<file path="src/rtl/alu_ctrl_pipe_pkg.sv">
// Shared constants, FSM state type and the ALU control-word decode rules
// for the registered ALU control stage.
package alu_ctrl_pkg;

    localparam logic [2:0] ALUOP_RTYPE  = 3'b000;
    localparam logic [2:0] ALUOP_ITYPE  = 3'b001;
    localparam logic [2:0] ALUOP_BRANCH = 3'b010;
    localparam logic [2:0] ALUOP_JUMP   = 3'b011;

    localparam logic [2:0] GRP_BASE   = 3'b000;
    localparam logic [2:0] GRP_ALT    = 3'b001;
    localparam logic [2:0] GRP_BRANCH = 3'b010;
    localparam logic [2:0] GRP_JUMP   = 3'b011;
    localparam logic [2:0] GRP_MDU    = 3'b100;

    localparam int BASE_CTRL_W = 6;

    typedef enum logic {IDLE, BUSY} state_t;

    // f7[0] = funct7[5] (sub/sra), f7[1] = funct7[0] (M extension)
    function automatic logic [BASE_CTRL_W-1:0] decode_ctrl(input logic [2:0] alu_op,
                                                           input logic [2:0] f3,
                                                           input logic [1:0] f7);
        logic [BASE_CTRL_W-1:0] c;
        c = '0;
        case (alu_op)
            ALUOP_JUMP:   c = {GRP_JUMP, 3'b111};
            ALUOP_BRANCH: c = {GRP_BRANCH, f3};
            ALUOP_RTYPE: begin
                if (f7[1])      c = {GRP_MDU, f3};
                else if (f7[0]) c = {GRP_ALT, f3};
                else            c = {GRP_BASE, f3};
            end
            ALUOP_ITYPE: begin
                if (f3 == 3'b101 && f7[0]) c = {GRP_ALT, 3'b101};
                else                       c = {GRP_BASE, f3};
            end
            default: c = '0;
        endcase
        return c;
    endfunction

    function automatic logic is_mdu_op(input logic [2:0] alu_op, input logic [1:0] f7);
        return (alu_op == ALUOP_RTYPE) && f7[1];
    endfunction

endpackage

</file>
<file path="src/rtl/alu_ctrl_pipe_if.sv">
// Decode-to-execute handshake bundle for alu_ctrl_pipe; slave is the block's view.
interface alu_ctrl_pipe_if #(
    parameter int CTRL_W = 6
);
    logic              flush_i;
    logic              in_valid_i;
    logic              in_ready_o;
    logic [2:0]        alu_op_i;
    logic [2:0]        func3_i;
    logic [1:0]        func7_i;
    logic              out_valid_o;
    logic              out_ready_i;
    logic [CTRL_W-1:0] alu_ctrl_o;
    logic              mdu_busy_o;
    logic              illegal_o;

    modport slave (
        input  flush_i, in_valid_i, alu_op_i, func3_i, func7_i, out_ready_i,
        output in_ready_o, out_valid_o, alu_ctrl_o, mdu_busy_o, illegal_o
    );

    modport master (
        output flush_i, in_valid_i, alu_op_i, func3_i, func7_i, out_ready_i,
        input  in_ready_o, out_valid_o, alu_ctrl_o, mdu_busy_o, illegal_o
    );
endinterface

</file>
<file path="src/rtl/alu_ctrl_pipe_decode.sv">
// Pure combinational ALU control decode; flags M-extension ops for the pipe.
module alu_ctrl_decode
    import alu_ctrl_pkg::*;
(
    input  logic [2:0]             alu_op_i,
    input  logic [2:0]             func3_i,
    input  logic [1:0]             func7_i,
    output logic [BASE_CTRL_W-1:0] ctrl_o,
    output logic                   mdu_o
);
    assign ctrl_o = decode_ctrl(alu_op_i, func3_i, func7_i);
    assign mdu_o  = is_mdu_op(alu_op_i, func7_i);
endmodule

</file>
<file path="src/rtl/alu_ctrl_pipe.sv">
// Registered ALU control stage with valid/ready on both sides.
// Define ALU_CTRL_MDU_EN to build the multi-cycle hold for multiply/divide ops.
module alu_ctrl_pipe
    import alu_ctrl_pkg::*;
#(
    parameter int CTRL_W  = 6,
    parameter int MUL_LAT = 3,
    parameter int DIV_LAT = 32
) (
    input  logic          clk,
    input  logic          reset,
    alu_ctrl_pipe_if.slave bus
);
    if (CTRL_W < BASE_CTRL_W) begin : g_bad_w
        $error("CTRL_W must be >= 6");
    end
    if (MUL_LAT < 1 || DIV_LAT < 1) begin : g_bad_lat
        $error("MUL_LAT and DIV_LAT must be >= 1");
    end

    logic [BASE_CTRL_W-1:0] dec_ctrl;
    logic                   dec_mdu;
    logic                   out_valid_q;
    logic                   illegal_q;
    logic [CTRL_W-1:0]      ctrl_q;
    logic                   idle;
    logic                   mdu_busy;
    logic                   accept;
    logic                   drain;

    alu_ctrl_decode u_dec (
        .alu_op_i (bus.alu_op_i),
        .func3_i  (bus.func3_i),
        .func7_i  (bus.func7_i),
        .ctrl_o   (dec_ctrl),
        .mdu_o    (dec_mdu)
    );

    assign drain          = out_valid_q & bus.out_ready_i;
    assign bus.in_ready_o = idle & (~out_valid_q | bus.out_ready_i) & ~bus.flush_i & ~reset;
    assign accept         = bus.in_valid_i & bus.in_ready_o;

`ifdef ALU_CTRL_MDU_EN
    localparam int MAX_LAT = (MUL_LAT > DIV_LAT) ? MUL_LAT : DIV_LAT;
    localparam int CNT_W   = (MAX_LAT > 1) ? $clog2(MAX_LAT) : 1;

    state_t           state_q;
    logic [CNT_W-1:0] cnt_q;
    logic             busy_q;

    always_ff @(posedge clk) begin
        if (reset) begin
            state_q     <= IDLE;
            cnt_q       <= '0;
            busy_q      <= 1'b0;
            out_valid_q <= 1'b0;
            ctrl_q      <= '0;
            illegal_q   <= 1'b0;
        end else if (bus.flush_i) begin
            state_q     <= IDLE;
            cnt_q       <= '0;
            busy_q      <= 1'b0;
            out_valid_q <= 1'b0;
        end else begin
            case (state_q)
                IDLE: begin
                    if (accept) begin
                        ctrl_q    <= CTRL_W'(dec_ctrl);
                        illegal_q <= 1'b0;
                        if (dec_mdu) begin
                            // func3[2] separates div/rem from the multiply group
                            state_q     <= BUSY;
                            cnt_q       <= bus.func3_i[2] ? CNT_W'(DIV_LAT - 1) : CNT_W'(MUL_LAT - 1);
                            busy_q      <= 1'b1;
                            out_valid_q <= 1'b0;
                        end else begin
                            out_valid_q <= 1'b1;
                        end
                    end else if (drain) begin
                        out_valid_q <= 1'b0;
                    end
                end
                BUSY: begin
                    if (cnt_q == '0) begin
                        state_q     <= IDLE;
                        busy_q      <= 1'b0;
                        out_valid_q <= 1'b1;
                    end else begin
                        cnt_q <= cnt_q - 1'b1;
                    end
                end
                default: state_q <= IDLE;
            endcase
        end
    end

    assign idle     = (state_q == IDLE);
    assign mdu_busy = busy_q;
`else
    // Without the MDU, M ops complete at once as an illegal op with a zero control word.
    always_ff @(posedge clk) begin
        if (reset) begin
            out_valid_q <= 1'b0;
            ctrl_q      <= '0;
            illegal_q   <= 1'b0;
        end else if (bus.flush_i) begin
            out_valid_q <= 1'b0;
        end else if (accept) begin
            ctrl_q      <= dec_mdu ? '0 : CTRL_W'(dec_ctrl);
            illegal_q   <= dec_mdu;
            out_valid_q <= 1'b1;
        end else if (drain) begin
            out_valid_q <= 1'b0;
        end
    end

    assign idle     = 1'b1;
    assign mdu_busy = 1'b0;
`endif

    assign bus.out_valid_o = out_valid_q;
    assign bus.alu_ctrl_o  = ctrl_q;
    assign bus.illegal_o   = illegal_q;
    assign bus.mdu_busy_o  = mdu_busy;

endmodule
</file>
<file path="src/flat_wrapper.sv">
// flat-port wrapper written by rule: the top's interface ports become plain ports
module alu_ctrl_pipe_flat import alu_ctrl_pkg::*;
#(
    parameter int CTRL_W  = 6,
    parameter int MUL_LAT = 3,
    parameter int DIV_LAT = 32
)
  (clk, reset, bus_flush_i, bus_in_valid_i, bus_alu_op_i, bus_func3_i, bus_func7_i, bus_out_ready_i, bus_in_ready_o, bus_out_valid_o, bus_alu_ctrl_o, bus_mdu_busy_o, bus_illegal_o);
  alu_ctrl_pipe_if #(.CTRL_W(CTRL_W)) bus_i ();
  input  logic clk;
  input  logic reset;
  input wire logic [$bits(bus_i.flush_i)-1:0] bus_flush_i;
  input wire logic [$bits(bus_i.in_valid_i)-1:0] bus_in_valid_i;
  input wire logic [$bits(bus_i.alu_op_i)-1:0] bus_alu_op_i;
  input wire logic [$bits(bus_i.func3_i)-1:0] bus_func3_i;
  input wire logic [$bits(bus_i.func7_i)-1:0] bus_func7_i;
  input wire logic [$bits(bus_i.out_ready_i)-1:0] bus_out_ready_i;
  output wire logic [$bits(bus_i.in_ready_o)-1:0] bus_in_ready_o;
  output wire logic [$bits(bus_i.out_valid_o)-1:0] bus_out_valid_o;
  output wire logic [$bits(bus_i.alu_ctrl_o)-1:0] bus_alu_ctrl_o;
  output wire logic [$bits(bus_i.mdu_busy_o)-1:0] bus_mdu_busy_o;
  output wire logic [$bits(bus_i.illegal_o)-1:0] bus_illegal_o;
  assign bus_i.flush_i = bus_flush_i;
  assign bus_i.in_valid_i = bus_in_valid_i;
  assign bus_i.alu_op_i = bus_alu_op_i;
  assign bus_i.func3_i = bus_func3_i;
  assign bus_i.func7_i = bus_func7_i;
  assign bus_i.out_ready_i = bus_out_ready_i;
  assign bus_in_ready_o = bus_i.in_ready_o;
  assign bus_out_valid_o = bus_i.out_valid_o;
  assign bus_alu_ctrl_o = bus_i.alu_ctrl_o;
  assign bus_mdu_busy_o = bus_i.mdu_busy_o;
  assign bus_illegal_o = bus_i.illegal_o;
  alu_ctrl_pipe #(.CTRL_W(CTRL_W), .MUL_LAT(MUL_LAT), .DIV_LAT(DIV_LAT)) u_core (.clk(clk), .reset(reset), .bus(bus_i));
endmodule
</file>
<file path="config.mk">
export PLATFORM = ihp-sg13g2
export DESIGN_NAME = alu_ctrl_pipe_flat
export DESIGN_NICKNAME = d
export VERILOG_FILES = /design/src/rtl/alu_ctrl_pipe_pkg.sv /design/src/rtl/alu_ctrl_pipe_if.sv /design/src/rtl/alu_ctrl_pipe_decode.sv /design/src/rtl/alu_ctrl_pipe.sv /design/src/flat_wrapper.sv
export SDC_FILE = /design/constraint.sdc
export NUM_CORES = 1
export LEC_CHECK = 0
export BUFFER_PORTS_ARGS = -buffer_cell sg13g2_buf_1
export CAP_MARGIN = 20
export CORE_AREA = 22 22 85 88
export CTS_CLUSTER_DIAMETER = 40
export DETAILED_ROUTE_END_ITERATION = 16
export DIE_AREA = 0 0 107 110
export PLACE_DENSITY = 0.38
export SLEW_MARGIN = 20
export SYNTH_ARGS = -nofsm -noshare
export SYNTH_HDL_FRONTEND = slang
export SYNTH_SLANG_ARGS = --single-unit
</file>
<file path="constraint.sdc">
create_clock -name clk -period 1.08 [get_ports clk]
set_input_delay 0.162 -clock clk [delete_from_list [all_inputs] [get_ports clk]]
set_output_delay 0.162 -clock clk [all_outputs]
set_load 0.01 [all_outputs]
</file>
# --- Word-level counts from Yosys, hierarchy flattened ---
# Cells that the tools add are included.
word_totals:
  elab_cells: 28
  register_bits: 8
  output_inout_bits: 10
  input_bits: 13
classes:
  bitwise: 8
  eq_ne: 4
  reduce_logical: 6
  n_mux: 7
op_table:
  columns: ["op", "count"]
  rows:
  - ["6-bit case mux with 4 select lines", 1]
  - ["6-bit 2-to-1 mux", 2]
  - ["4-bit 2-to-1 mux", 2]
  - ["3-bit by 2-bit equality test with 1-bit output, second input constant", 2]
  - ["1-bit AND", 4]
  - ["3-bit by 1-bit equality test with 1-bit output, second input constant", 1]
  - ["3-bit equality test, second input constant", 1]
  - ["3-bit logical NOT", 1]
  - ["1-bit NOT", 3]
  - ["1-bit logical AND", 2]
  - ["1-bit 2-to-1 mux", 2]
  - ["2-bit AND reduction", 1]
  - ["2-bit nonzero test", 1]
  - ["2-bit OR reduction", 1]
  - ["1-bit OR", 1]

# --- Logic depth before layout (Yosys ltp) ---
# Gate-level depths: netlist (run 1).
depth:
  depth_word: 6
  mapped_depth: 4
  mapped_depth_nobuf: 4

# --- Hierarchy ---
# Synthesis (run 1) repeated with hierarchy kept, for this count alone.
hier_totals:
  cells_unflattened: 55
  area_unflattened_um2: 878.2
by_module_without_submodules:
  columns: ["mod", "n_inst", "cells_each", "area_per_inst_um2", "seq_area_each_um2"]
  rows:
  - ["alu_ctrl_pipe", 1, 38, 734.8, 391.9]
  - ["alu_ctrl_decode", 1, 17, 143.3, 0.0]

# --- Worst setup path after synthesis (run 1) ---
# Ideal clock, no wire load.
synth_path:
  path_type: "register to register"
  start: "register u_core.out_valid_q (netlist: u_core.bus.out_valid_o)"
  end: "register u_core.illegal_q (netlist: u_core.bus.illegal_o)"
  synth_period_minus_slack_ns: 0.776
  setup_slack_ns: 0.304
  setup_ns: 0.124
  stages_incl_launch_ff: 5
  path_buffers: 0
  required_time_ns: 0.956
  t_arrival_ns: 0.653
  path_cell_list: "dfrbpq_1 > nor2b_2 > nor4_2 > nand4_1 > a21oi_1"
synth_via:
  elab_chain_cells: 6
synth_rtl:
  columns: ["item", "line", "rtl"]
  rows:
  - ["start, declared", "alu_ctrl_pipe.sv:23", "logic out_valid_q;"]
  - ["start signal, assigned", "alu_ctrl_pipe.sv:103", "out_valid_q <= 1'b0;"]
  - ["start signal, assigned", "alu_ctrl_pipe.sv:107", "out_valid_q <= 1'b0;"]
  - ["start signal, assigned", "alu_ctrl_pipe.sv:111", "out_valid_q <= 1'b1;"]
  - ["1-bit NOT", "alu_ctrl_pipe.sv:40", "assign bus.in_ready_o = idle & (~out_valid_q | bus.out_ready_i) & ~bus.flush_i & ~reset;"]
  - ["1-bit OR", "alu_ctrl_pipe.sv:40", null]
  - ["1-bit AND (2 in series)", "alu_ctrl_pipe.sv:40", null]
  - ["1-bit AND", "alu_ctrl_pipe.sv:41", "assign accept = bus.in_valid_i & bus.in_ready_o;"]
  - ["2-bit AND reduction (no line)", null, null]
  - ["end signal, assigned", "alu_ctrl_pipe.sv:110", "illegal_q <= dec_mdu;"]
  - ["end, declared", "alu_ctrl_pipe.sv:24", "logic illegal_q;"]
# No other way between the ends.
# A chain may end at the register's enable or synchronous reset.

# --- Worst setup path in the final report (run 1) ---
# Same ends and word-level chain as after synthesis.

==> results.md, run 1 <==
- Clock Sinks: 7
- Final Skew: 0.000786 ns
- I/O pin count: 23
- WHS Endpoint: u_core.bus.illegal_o
- Clock Power Share: 22.8%
- Min-delay src: bus_func7_i[1]
- DRT iter0 DRCs: 40
- Rows: 17
- CTS clock-pin slew for the worst setup and hold paths: 0.05 ns
- Multi-input logic area: 354 um2
- Netlist Area Pre-Place: 758 um2
- Capture point of the worst reg-to-reg path: u_core.bus.illegal_o
- Post-Layout Cell Count: 84
- Share of cells above drive strength 1: 8.33%
- Slew @ Worst Pin: 0.214 ns
- WP data arrival: 0.88 ns
- PwrDens: 549 mW/mm2
- Ys Warns: 1
- Total design power: 542 uW
- Slowest cell delay on critical path: 0.19 ns
- Worst path cell trace: nor2b_2 > nor4_2 > nand4_1 > a21oi_1
- Final setup TNS: 0 ns
- Max clock buf depth: 2
- Vias/cell: 4.89
- Synth Register Bits: 7
- Tmin final: 0.841 ns
- FF+latch area: 343 um2
- WP data required: 1.11 ns
- Leakage power total: 0.189 uW
- Chip width: 107 um
- Largest vdd supply drop: 1.53 mV
- Area Overhead vs Synth: 30.1%
- Pint: 439 uW
- Synth top area share: 45.2%
- Global-route wire length before repair: 2840 um
- Cts bufs inserted: 3
- Slew Limit Fails: 0
- Fin nets: 98
- Buffers on Ports: 20
- Hold Buf Count CTS: 0
- Drt wl/cell: 22.8 um
- Synthesized area per cell: 14.3 um2
- Cells after DPL: 80
- Register area share after synthesis: 45.2%
- Hold Slack: 0.215 ns
- Critical Path Slowest Stage Cell: dfrbpq_1
- Fin crit share: 77.9%
- R2R setup slack: 0.24 ns
- # resized after CTS: 0
- Remaining DRCs: 0
- Hold Path Class: in2reg
- Reg2Reg Depth: 4
- Die area: 0.0118 mm2
- Clock root buffer: buf_2
- Psw: 103 uW
- Gr usage total: 2.39%
- DR vias: 411
- Clock latency on the worst-skew pair: 0.15 ns
- Fill cells: 308
- Final setup violation count: 0
- Max-fanout violation count: 0
- Well Taps: 0
- DP HPWL: 1660 um
- Drt total wl: 1910 um
- Syn Inst Count: 53
- Placeable Area: 0.00404 mm2
- Critical Path Fanout Max: 5
- RePlAce Congestion: 0.504
- Rel. slew slack: 91.5%
- Post-route ant nets: 0
- Sw Ratio: 19.0%
- Die height: 110 um
- CTS tree: done
- Largest net degree at the start of global routing: 6
- H-tree Lvls: 1
- Maxcap violations: 0
- Post CTS Setup Buffer Count: 0
- Combinational share of power: 10.8%
- Hold path depth: 3
- Unrepaired setup endpoints after global routing: no
- Initial Util: 18.8%
- Ant diodes: 0
- 1st-pass router iterations: 3
- Ys flop type: dfrbpq_1
- Crit. End Element: flip-flop
- Largest cells by area after synthesis: dfrbpq_1, a21oi_1, nand2_1
- Post-synth top area cell: dfrbpq_1
- Peak Freq: 1190 MHz
- Vias in the first global route: 428
- Setup CP Type: reg2reg
- Worst r2r src: u_core.bus.out_valid_o
- Count of cell types in the netlist: 22
- Initial antenna violation count: 0
- Global route total overflow: 0
- Status: finished, final reports clean
- Crit start category: flip-flop
- Hold Vio Cnt, Final: 0
- Flop pwr share: 66.4%
area by class of cell:
cell class / instances / area share (%)
inverter: 5 / 3.31
sequential: 7 / 34.7
clock buffer: 3 / 2.76
clock inverter: 1 / 0.551
tie: 9 / 6.62
timing repair buffer: 22 / 16.2
multi-input combinational: 37 / 35.8
worst max-delay path, delay by kind of cell, from the launching register on:
| family | cells | cell delay, ns |
|---|---|---|
| flops | 1 | 0.19 |
| simple gates | 3 | 0.43 |
| compound gates | 1 | 0.09 |
Yosys cell counts (2+ instances only):
master and instances:
buf_1 2, nand2b_1 4, inv_1 4, nand3_1 5, nand2_1 7, and2_1 2, a21oi_1 8, dfrbpq_1 7
per-layer routing:
layer / wire (um) / vias up / GRT usage (%)
Metal4: 0 / 0 / 0
Metal5: 0 / - / 0
Metal2: 1010 / 176 / 5.64
Metal1: - / 235 / -
Metal3: 899 / 0 / 4.08
power groups by stage:
stage	Combinational [uW]	Sequential [uW]	Clock, uW
finish	58.5	360	124
global route	65.6	360	146
CTS	59.1	360	132
detailed placement	58.8	366	0
global placement	59.3	365	0
floorplan	29.6	367	0
logic make-up after synthesis:
kind of cell | synth area share [%]
AND/OR/NAND/NOR | 34.2
AO/OA/AOI/OAI | 12.4
flip-flops | 45.2
buffers and inverters | 6.22
other | 1.91
stage by stage:
stage	utilization [%]	cell area [um2]	worst slack, ns
global placement	23.6	954	0.134
detailed placement	23.6	954	0.160
finish	24.4	987	0.239
floorplan	-	809	0.304
CTS	24.4	987	0.220
global route	24.4	987	0.140
state kept, by name, indices dropped and copies added (netlist names):
signal                  flops
u_core.bus.illegal_o        1
u_core.bus.out_valid_o      1
u_core.bus.alu_ctrl_o       5
layout by cell type, fill, tap and decap left out, drive strengths merged:
master and instances:
nand4 1, nor3 1, dfrbpq 7, nand2 7, and3 1, inv 6, nor4 2, tiehi 7
nor2b 1, nor2 2, a21o 1, buf 25, o21ai 1, nand3b 1, a21oi 8, nand3 5
tielo 2, nand2b 4, and2 2
worst max-delay path by stage:
stage                           start                   end  slack, ns  cells past startpoint
6_report       u_core.bus.out_valid_o  u_core.bus.illegal_o       0.24                      4
5_1_grt        u_core.bus.out_valid_o  u_core.bus.illegal_o       0.14                      4
4_1_cts        u_core.bus.out_valid_o  u_core.bus.illegal_o       0.22                      4
3_5_place_dp                    reset  u_core.bus.illegal_o       0.16                      4
3_3_place_gp                    reset  u_core.bus.illegal_o       0.13                      4
2_1_floorplan  u_core.bus.out_valid_o  u_core.bus.illegal_o       0.30                      4
Note: power is estimated with default switching activity, not from simulation.
==> run 2, diff against run 1 <==
==> constraint.sdc (replaced) <==
create_clock -name clk -period 0.8 [get_ports clk]
set_input_delay 0.12 -clock clk [delete_from_list [all_inputs] [get_ports clk]]
set_output_delay 0.12 -clock clk [all_outputs]
set_load 0.01 [all_outputs]
==> run 2 against run 1 <==
Compared with the run above: the run now ends with setup timing unresolved; core utilization increased by 2.4 points; routed wire length grew 4.2%; hold slack got worse by 0.049 ns; final cell count is 13% higher; critical endpoint is now bus_in_ready_o.
==> results.md, run 2 (synthesized netlist as in run 1, its figures left out) <==
- Buffers on Ports: 20 (unchanged)
- Tmin final: 0.861 ns
- Rel. slew slack: 91.4% (-0.10 points)
- Worst r2r src: u_core.bus.out_valid_o
- Cells after DPL: 87 (+8.8%)
- Critical Path Fanout Max: 2 (-3)
- Number of flip-flops in the largest register: 5 (unchanged)
- Cts bufs inserted: 3 (unchanged)
- Fin crit share: 108%
- Final Skew: 0.00923 ns (+0.00844 ns)
- Fin area: 0.00108 mm2 (+9.7%)
- Slew @ Worst Pin: 0.217 ns (+0.00259 ns)
- Initial Util: 18.8% (unchanged)
- Post-Layout Cell Count: 95 (+13%)
- Global route total overflow: 0 (unchanged)
- Area Overhead vs Synth: 42.8%
- Setup CP Type: reg2out
- Clock latency on the worst-skew pair: 0.16 ns (about the same)
- Fin nets: 109 (+11%)
- Ant diodes: 0 (unchanged)
- Largest vdd supply drop: 1.40 mV (-8.7%)
- Crit start category: flip-flop
- Remaining DRCs: 0 (unchanged)
- Post-route ant nets: 0 (unchanged)
- Initial antenna violation count: 0 (unchanged)
- DR vias: 450 (+9.5%)
- Hold Buf Count CTS: 0 (unchanged)
- Largest net degree at the start of global routing: 6 (unchanged)
- DP Area: 0.00101 mm2 (+5.3%)
- Commonest non-fill, non-tap cells in the layout: buf_1, a21oi_1, buf_2, dfrbpq_1, tiehi
- Drt total wl: 1990 um (+4.2%)
- Drt wl/cell: 21.0 um (-7.8%)
- Hold Path Class: in2reg
- Global-route wire length before repair: 3000 um (+5.6%)
- WP data arrival: 0.74 ns (-0.14 ns)
- WP data required: 0.68 ns (-0.43 ns)
- PwrDens: 686 mW/mm2 (+25%)
- Worst setup margin: -0.0612 ns (-0.300 ns)
- Crit. End Element: output pin
- Failing checks: setup timing
- I/O pin count: 23 (unchanged)
- Max clock buf depth: 2 (unchanged)
- Clock root buffer: buf_2
- Unrepaired setup endpoints after global routing: yes
- DRT iter0 DRCs: 15 (-63%)
- Min-delay src: bus_func7_i[1]
- Chip width: 107 um (unchanged)
- Finished Core Util: 26.8% (+2.4 points)
- Status: complete, but fails checks
- Peak Freq: 1160 MHz
- Vias in the first global route: 462 (+7.9%)
- Die height: 110 um (unchanged)
- DP HPWL: 1740 um (+5.1%)
- Final setup TNS: -0.0731 ns (-0.0731 ns)
- Final setup violation count: 3 (+3)
- Worst setup path start: u_core.bus.out_valid_o
- RePlAce Congestion: 0.504 (about the same)
- Max-fanout violation count: 0 (unchanged)
- H-tree Lvls: 1 (unchanged)
- Hold Vio Cnt, Final: 0 (unchanged)
- Clock Sinks: 7 (unchanged)
- Commonest non-fill, non-tap cell in the layout: buf_1
- Slew Limit Fails: 0 (unchanged)
- Leakage power total: 0.185 uW (-2.3%)
- Gr usage total: 2.49% (+0.099 points)
- Die area: 0.0118 mm2 (unchanged)
- Maxcap violations: 0 (unchanged)
- CTS clock-pin slew for the worst setup and hold paths: 0.05 ns (about the same)
- 1st-pass router iterations: 4 (+1)
- CTS tree: done
- Well Taps: 0 (unchanged)
- Share of cells above drive strength 1: 13.7% (+5.4 points)
- Vias/cell: 4.74 (-3.2%)
- Placeable Area: 0.00404 mm2 (unchanged)
- Rows: 17 (unchanged)
[run 2: timing repair]
item                       in CTS  in global routing
setup endpoints to repair       6                  8
setup buffers                   5                  3
pin swaps                       6                  2
resized for setup               2                  4
gates cloned                    0                  0
[run 2: power by group]
part           internal [uW]  switching, uW
sequential               483           2.69
clock                   77.9           87.0
combinational           40.1           51.9
total                    601            142
[run 2: final timing paths]
path | endpoint | slack [ns] | depth (start not counted)
setup / recovery | bus_in_ready_o | -0.06 | 5
hold / removal | u_core.bus.illegal_o | 0.17 | 3
setup reg to reg | u_core.bus.alu_ctrl_o[1] | -0.01 | 4
hold reg to reg | u_core.bus.alu_ctrl_o[1] | 0.30 | 2
[run 2: worst max-delay path, stage by stage (launching register included)]
cell and delay, ns:
dfrbpq_1 0.19, buf_2 0.08, nand2b_1 0.08, buf_2 0.09
and2_1 0.07, buf_2 0.08
[run 2: final cells by class]
type,instances,area (um2)
clock inverters,1,5.44
clock buffers,3,27.2
flip-flops and latches,7,343
multi-input cells,37,363
tie cells,9,65.3
repair buffers,33,247
inverters,5,32.7
fillers,297,2960
[run 2: metal layers]
metal / vias up / track usage [%] / share of wire [%] / wire, um
Metal2: 191 / 6.13 / 53 / 1060
Metal3: 4 / 4.04 / 46 / 917
Metal4: 0 / 0 / 0.50 / 10
Metal1: 255 / - / - / -
Metal5: - / 0 / 0 / 0
[run 2: stage by stage]
step / hold slack (ns) / power, uW / setup WS [ns]
after detailed placement: 0.292 / 580 / -0.0405
after CTS: 0.162 / 748 / -0.0670
after floorplan: 0.173 / 535 / 0.0236
final: 0.167 / 743 / -0.0612
after global placement: 0.286 / 581 / -0.0220
after global routing: 0.158 / 777 / -0.139
==> run 3, diff against run 2 <==
==> constraint.sdc (replaced) <==
create_clock -name clk -period 1 [get_ports clk]
set_input_delay 0.15 -clock clk [delete_from_list [all_inputs] [get_ports clk]]
set_output_delay 0.15 -clock clk [all_outputs]
set_load 0.01 [all_outputs]
==> run 3 against run 2 <==
Compared with the run above: the flow now finishes without violations; core utilization down 2.4 points; routed wire length down 6.1%; design area down 8.9%.
==> results.md, run 3 (synthesized netlist as in run 1, its figures left out) <==
- Global-route wire length before repair: 2890 um (-3.6%)
- CTS clock-pin slew for the worst setup and hold paths: 0.05 ns (about the same)
- Global route total overflow: 0 (unchanged)
- Number of flip-flops in the largest register: 5 (unchanged)
- Buffers on Ports: 20 (unchanged)
- Die area: 0.0118 mm2 (unchanged)
- Crit start category: flip-flop
- Reg2Reg Depth: 4 (unchanged)
- Final setup TNS: 0 ns (+0.0731 ns)
- WP data required: 1.03 ns (+0.35 ns)
- Rows: 17 (unchanged)
- Initial antenna violation count: 0 (unchanged)
- Worst path cell trace: nor2b_2 > nor4_2 > nand4_1 > a21oi_1
- Max-fanout violation count: 0 (unchanged)
- Commonest non-fill, non-tap cells in the layout: buf_1, a21oi_1, nand2_1, dfrbpq_1, tiehi
- Cts bufs inserted: 3 (unchanged)
- Die height: 110 um (unchanged)
- Vias in the first global route: 452 (-2.2%)
- Max clock buf depth: 2 (unchanged)
- Metal2 wire length: 1010 um (-4.7%)
- Commonest non-fill, non-tap cell in the layout: buf_1
- Setup CP Type: reg2reg
- Post CTS Setup Buffer Count: 0 (-5)
- DRT iter0 DRCs: 10 (-5)
- Ant diodes: 0 (unchanged)
- Chip width: 107 um (unchanged)
- Total design power: 587 uW (-21%)
- Slowest cell delay on critical path: 0.20 ns (about the same)
- Critical Path Slowest Stage Cell: nor4_2
- PwrDens: 594 mW/mm2 (-13%)
- I/O pin count: 23 (unchanged)
- H-tree Lvls: 1 (unchanged)
- Well Taps: 0 (unchanged)
- Largest net degree at the start of global routing: 7 (+1)
- Gr usage total: 2.41% (-0.081 points)
- Post-route ant nets: 0 (unchanged)
- Tmin final: 0.857 ns
- Final setup violation count: 0 (-3)
- Hold Buf Count CTS: 0 (unchanged)
- Worst setup path start: u_core.bus.out_valid_o
- Status: finished, final reports clean
- Critical Path Fanout Max: 5 (+3)
- CTS tree: done
- Clock Sinks: 7 (unchanged)
- Placeable Area: 0.00404 mm2 (unchanged)
- Largest vdd supply drop: 1.68 mV (+20%)
- Clock root buffer: buf_2
- Remaining DRCs: 0 (unchanged)
- Rel. slew slack: 90.6% (-0.77 points)
- Area Overhead vs Synth: 30.1%
- Slew Limit Fails: 0 (unchanged)
- DP HPWL: 1670 um (-4.1%)
- Maxcap violations: 0 (unchanged)
- Hold Path Class: in2reg
- Unrepaired setup endpoints after global routing: no
- Worst r2r src: u_core.bus.out_valid_o
- DR vias: 416 (-7.6%)
- Slew @ Worst Pin: 0.236 ns (+0.0192 ns)
- R2R setup slack: 0.14 ns (+0.15 ns)
- Share of cells above drive strength 1: 8.33% (-5.4 points)
- Capture point of the worst reg-to-reg path: u_core.bus.illegal_o
- Crit. End Element: flip-flop
- Metal4 wire length: 0 um (-100%)
- Metal3 WL: 857 um (-6.5%)
- Drt total wl: 1870 um (-6.1%)
- Hold Vio Cnt, Final: 0 (unchanged)
- Clock latency on the worst-skew pair: 0.15 ns (about the same)
- # resized after CTS: 0 (-2)
- Fin crit share: 85.7%
- RePlAce Congestion: 0.505 (+0.20%)
- Leakage power total: 0.188 uW (+1.5%)
- Worst Setup EP: u_core.bus.illegal_o
- Final Skew: 0.00135 ns (-0.00788 ns)
- WP data arrival: 0.89 ns (+0.15 ns)
- Fin nets: 98 (-10%)
- Peak Freq: 1170 MHz
- Vias/cell: 4.95 (+4.6%)
- Drt wl/cell: 22.3 um (+6.2%)
- 1st-pass router iterations: 2 (-2)
- Initial Util: 18.8% (unchanged)
[run 3: cell types whose count changed in the layout (fill, tap and decap cells not counted)]
cell and delta:
nand2_1 +1, nand2_2 -1, a21oi_1 +1, a21oi_2 -1, buf_2 -4, buf_1 -7
[run 3: metrics by stage]
stage	cells	instance area [um2]	setup WS [ns]	util [%]	hold WS, ns
6_report	84	987	0.143	24.4	0.194
5_1_grt	84	987	0.0528	24.4	0.204
4_1_cts	84	987	0.117	24.4	0.198
3_5_place_dp	80	954	0.0998	23.6	0.290
3_3_place_gp	80	954	0.0887	23.6	0.295
2_1_floorplan	60	809	0.224	-	0.203
[run 3: worst max-delay path: cells and delay by family, from the launching register on]
| family | cells | cell delay, ns |
|---|---|---|
| AND/OR/NAND/NOR | 3 | 0.46 |
| AO/OA/AOI/OAI | 1 | 0.09 |
| flip-flops | 1 | 0.19 |
[run 3: how the worst min path moves through the flow]
stage,startpoint,to,cells after the start
3_3_place_gp,u_core.bus.alu_ctrl_o[2],u_core.bus.alu_ctrl_o[2],2
5_1_grt,bus_func7_i[1],u_core.bus.illegal_o,3
2_1_floorplan,reset,u_core.bus.alu_ctrl_o[0],1
6_report,bus_func7_i[1],u_core.bus.illegal_o,3
4_1_cts,bus_func7_i[1],u_core.bus.illegal_o,3
3_5_place_dp,u_core.bus.illegal_o,u_core.bus.illegal_o,2
[run 3: per-layer routing]
layer	vias up	track usage (%)	part of all wire [%]
Metal2	182	5.76	54
Metal1	234	-	-
Metal5	-	0	0
Metal4	0	0	0
Metal3	0	4.04	46
[run 3: layout make-up]
| cell class | count | area, um2 |
|---|---|---|
| fill | 309 | 3050 |
| multi-input combinational | 37 | 354 |
| sequential | 7 | 343 |
| timing repair buffer | 22 | 160 |
| tie | 9 | 65.3 |
| inverter | 5 | 32.7 |
| clock buffer | 3 | 27.2 |
| clock inverter | 1 | 5.44 |
[run 3: power breakdown]
group          internal (uW)  switching, uW
clock                   62.4           71.7
combinational           25.4           38.0
sequential               387           2.27
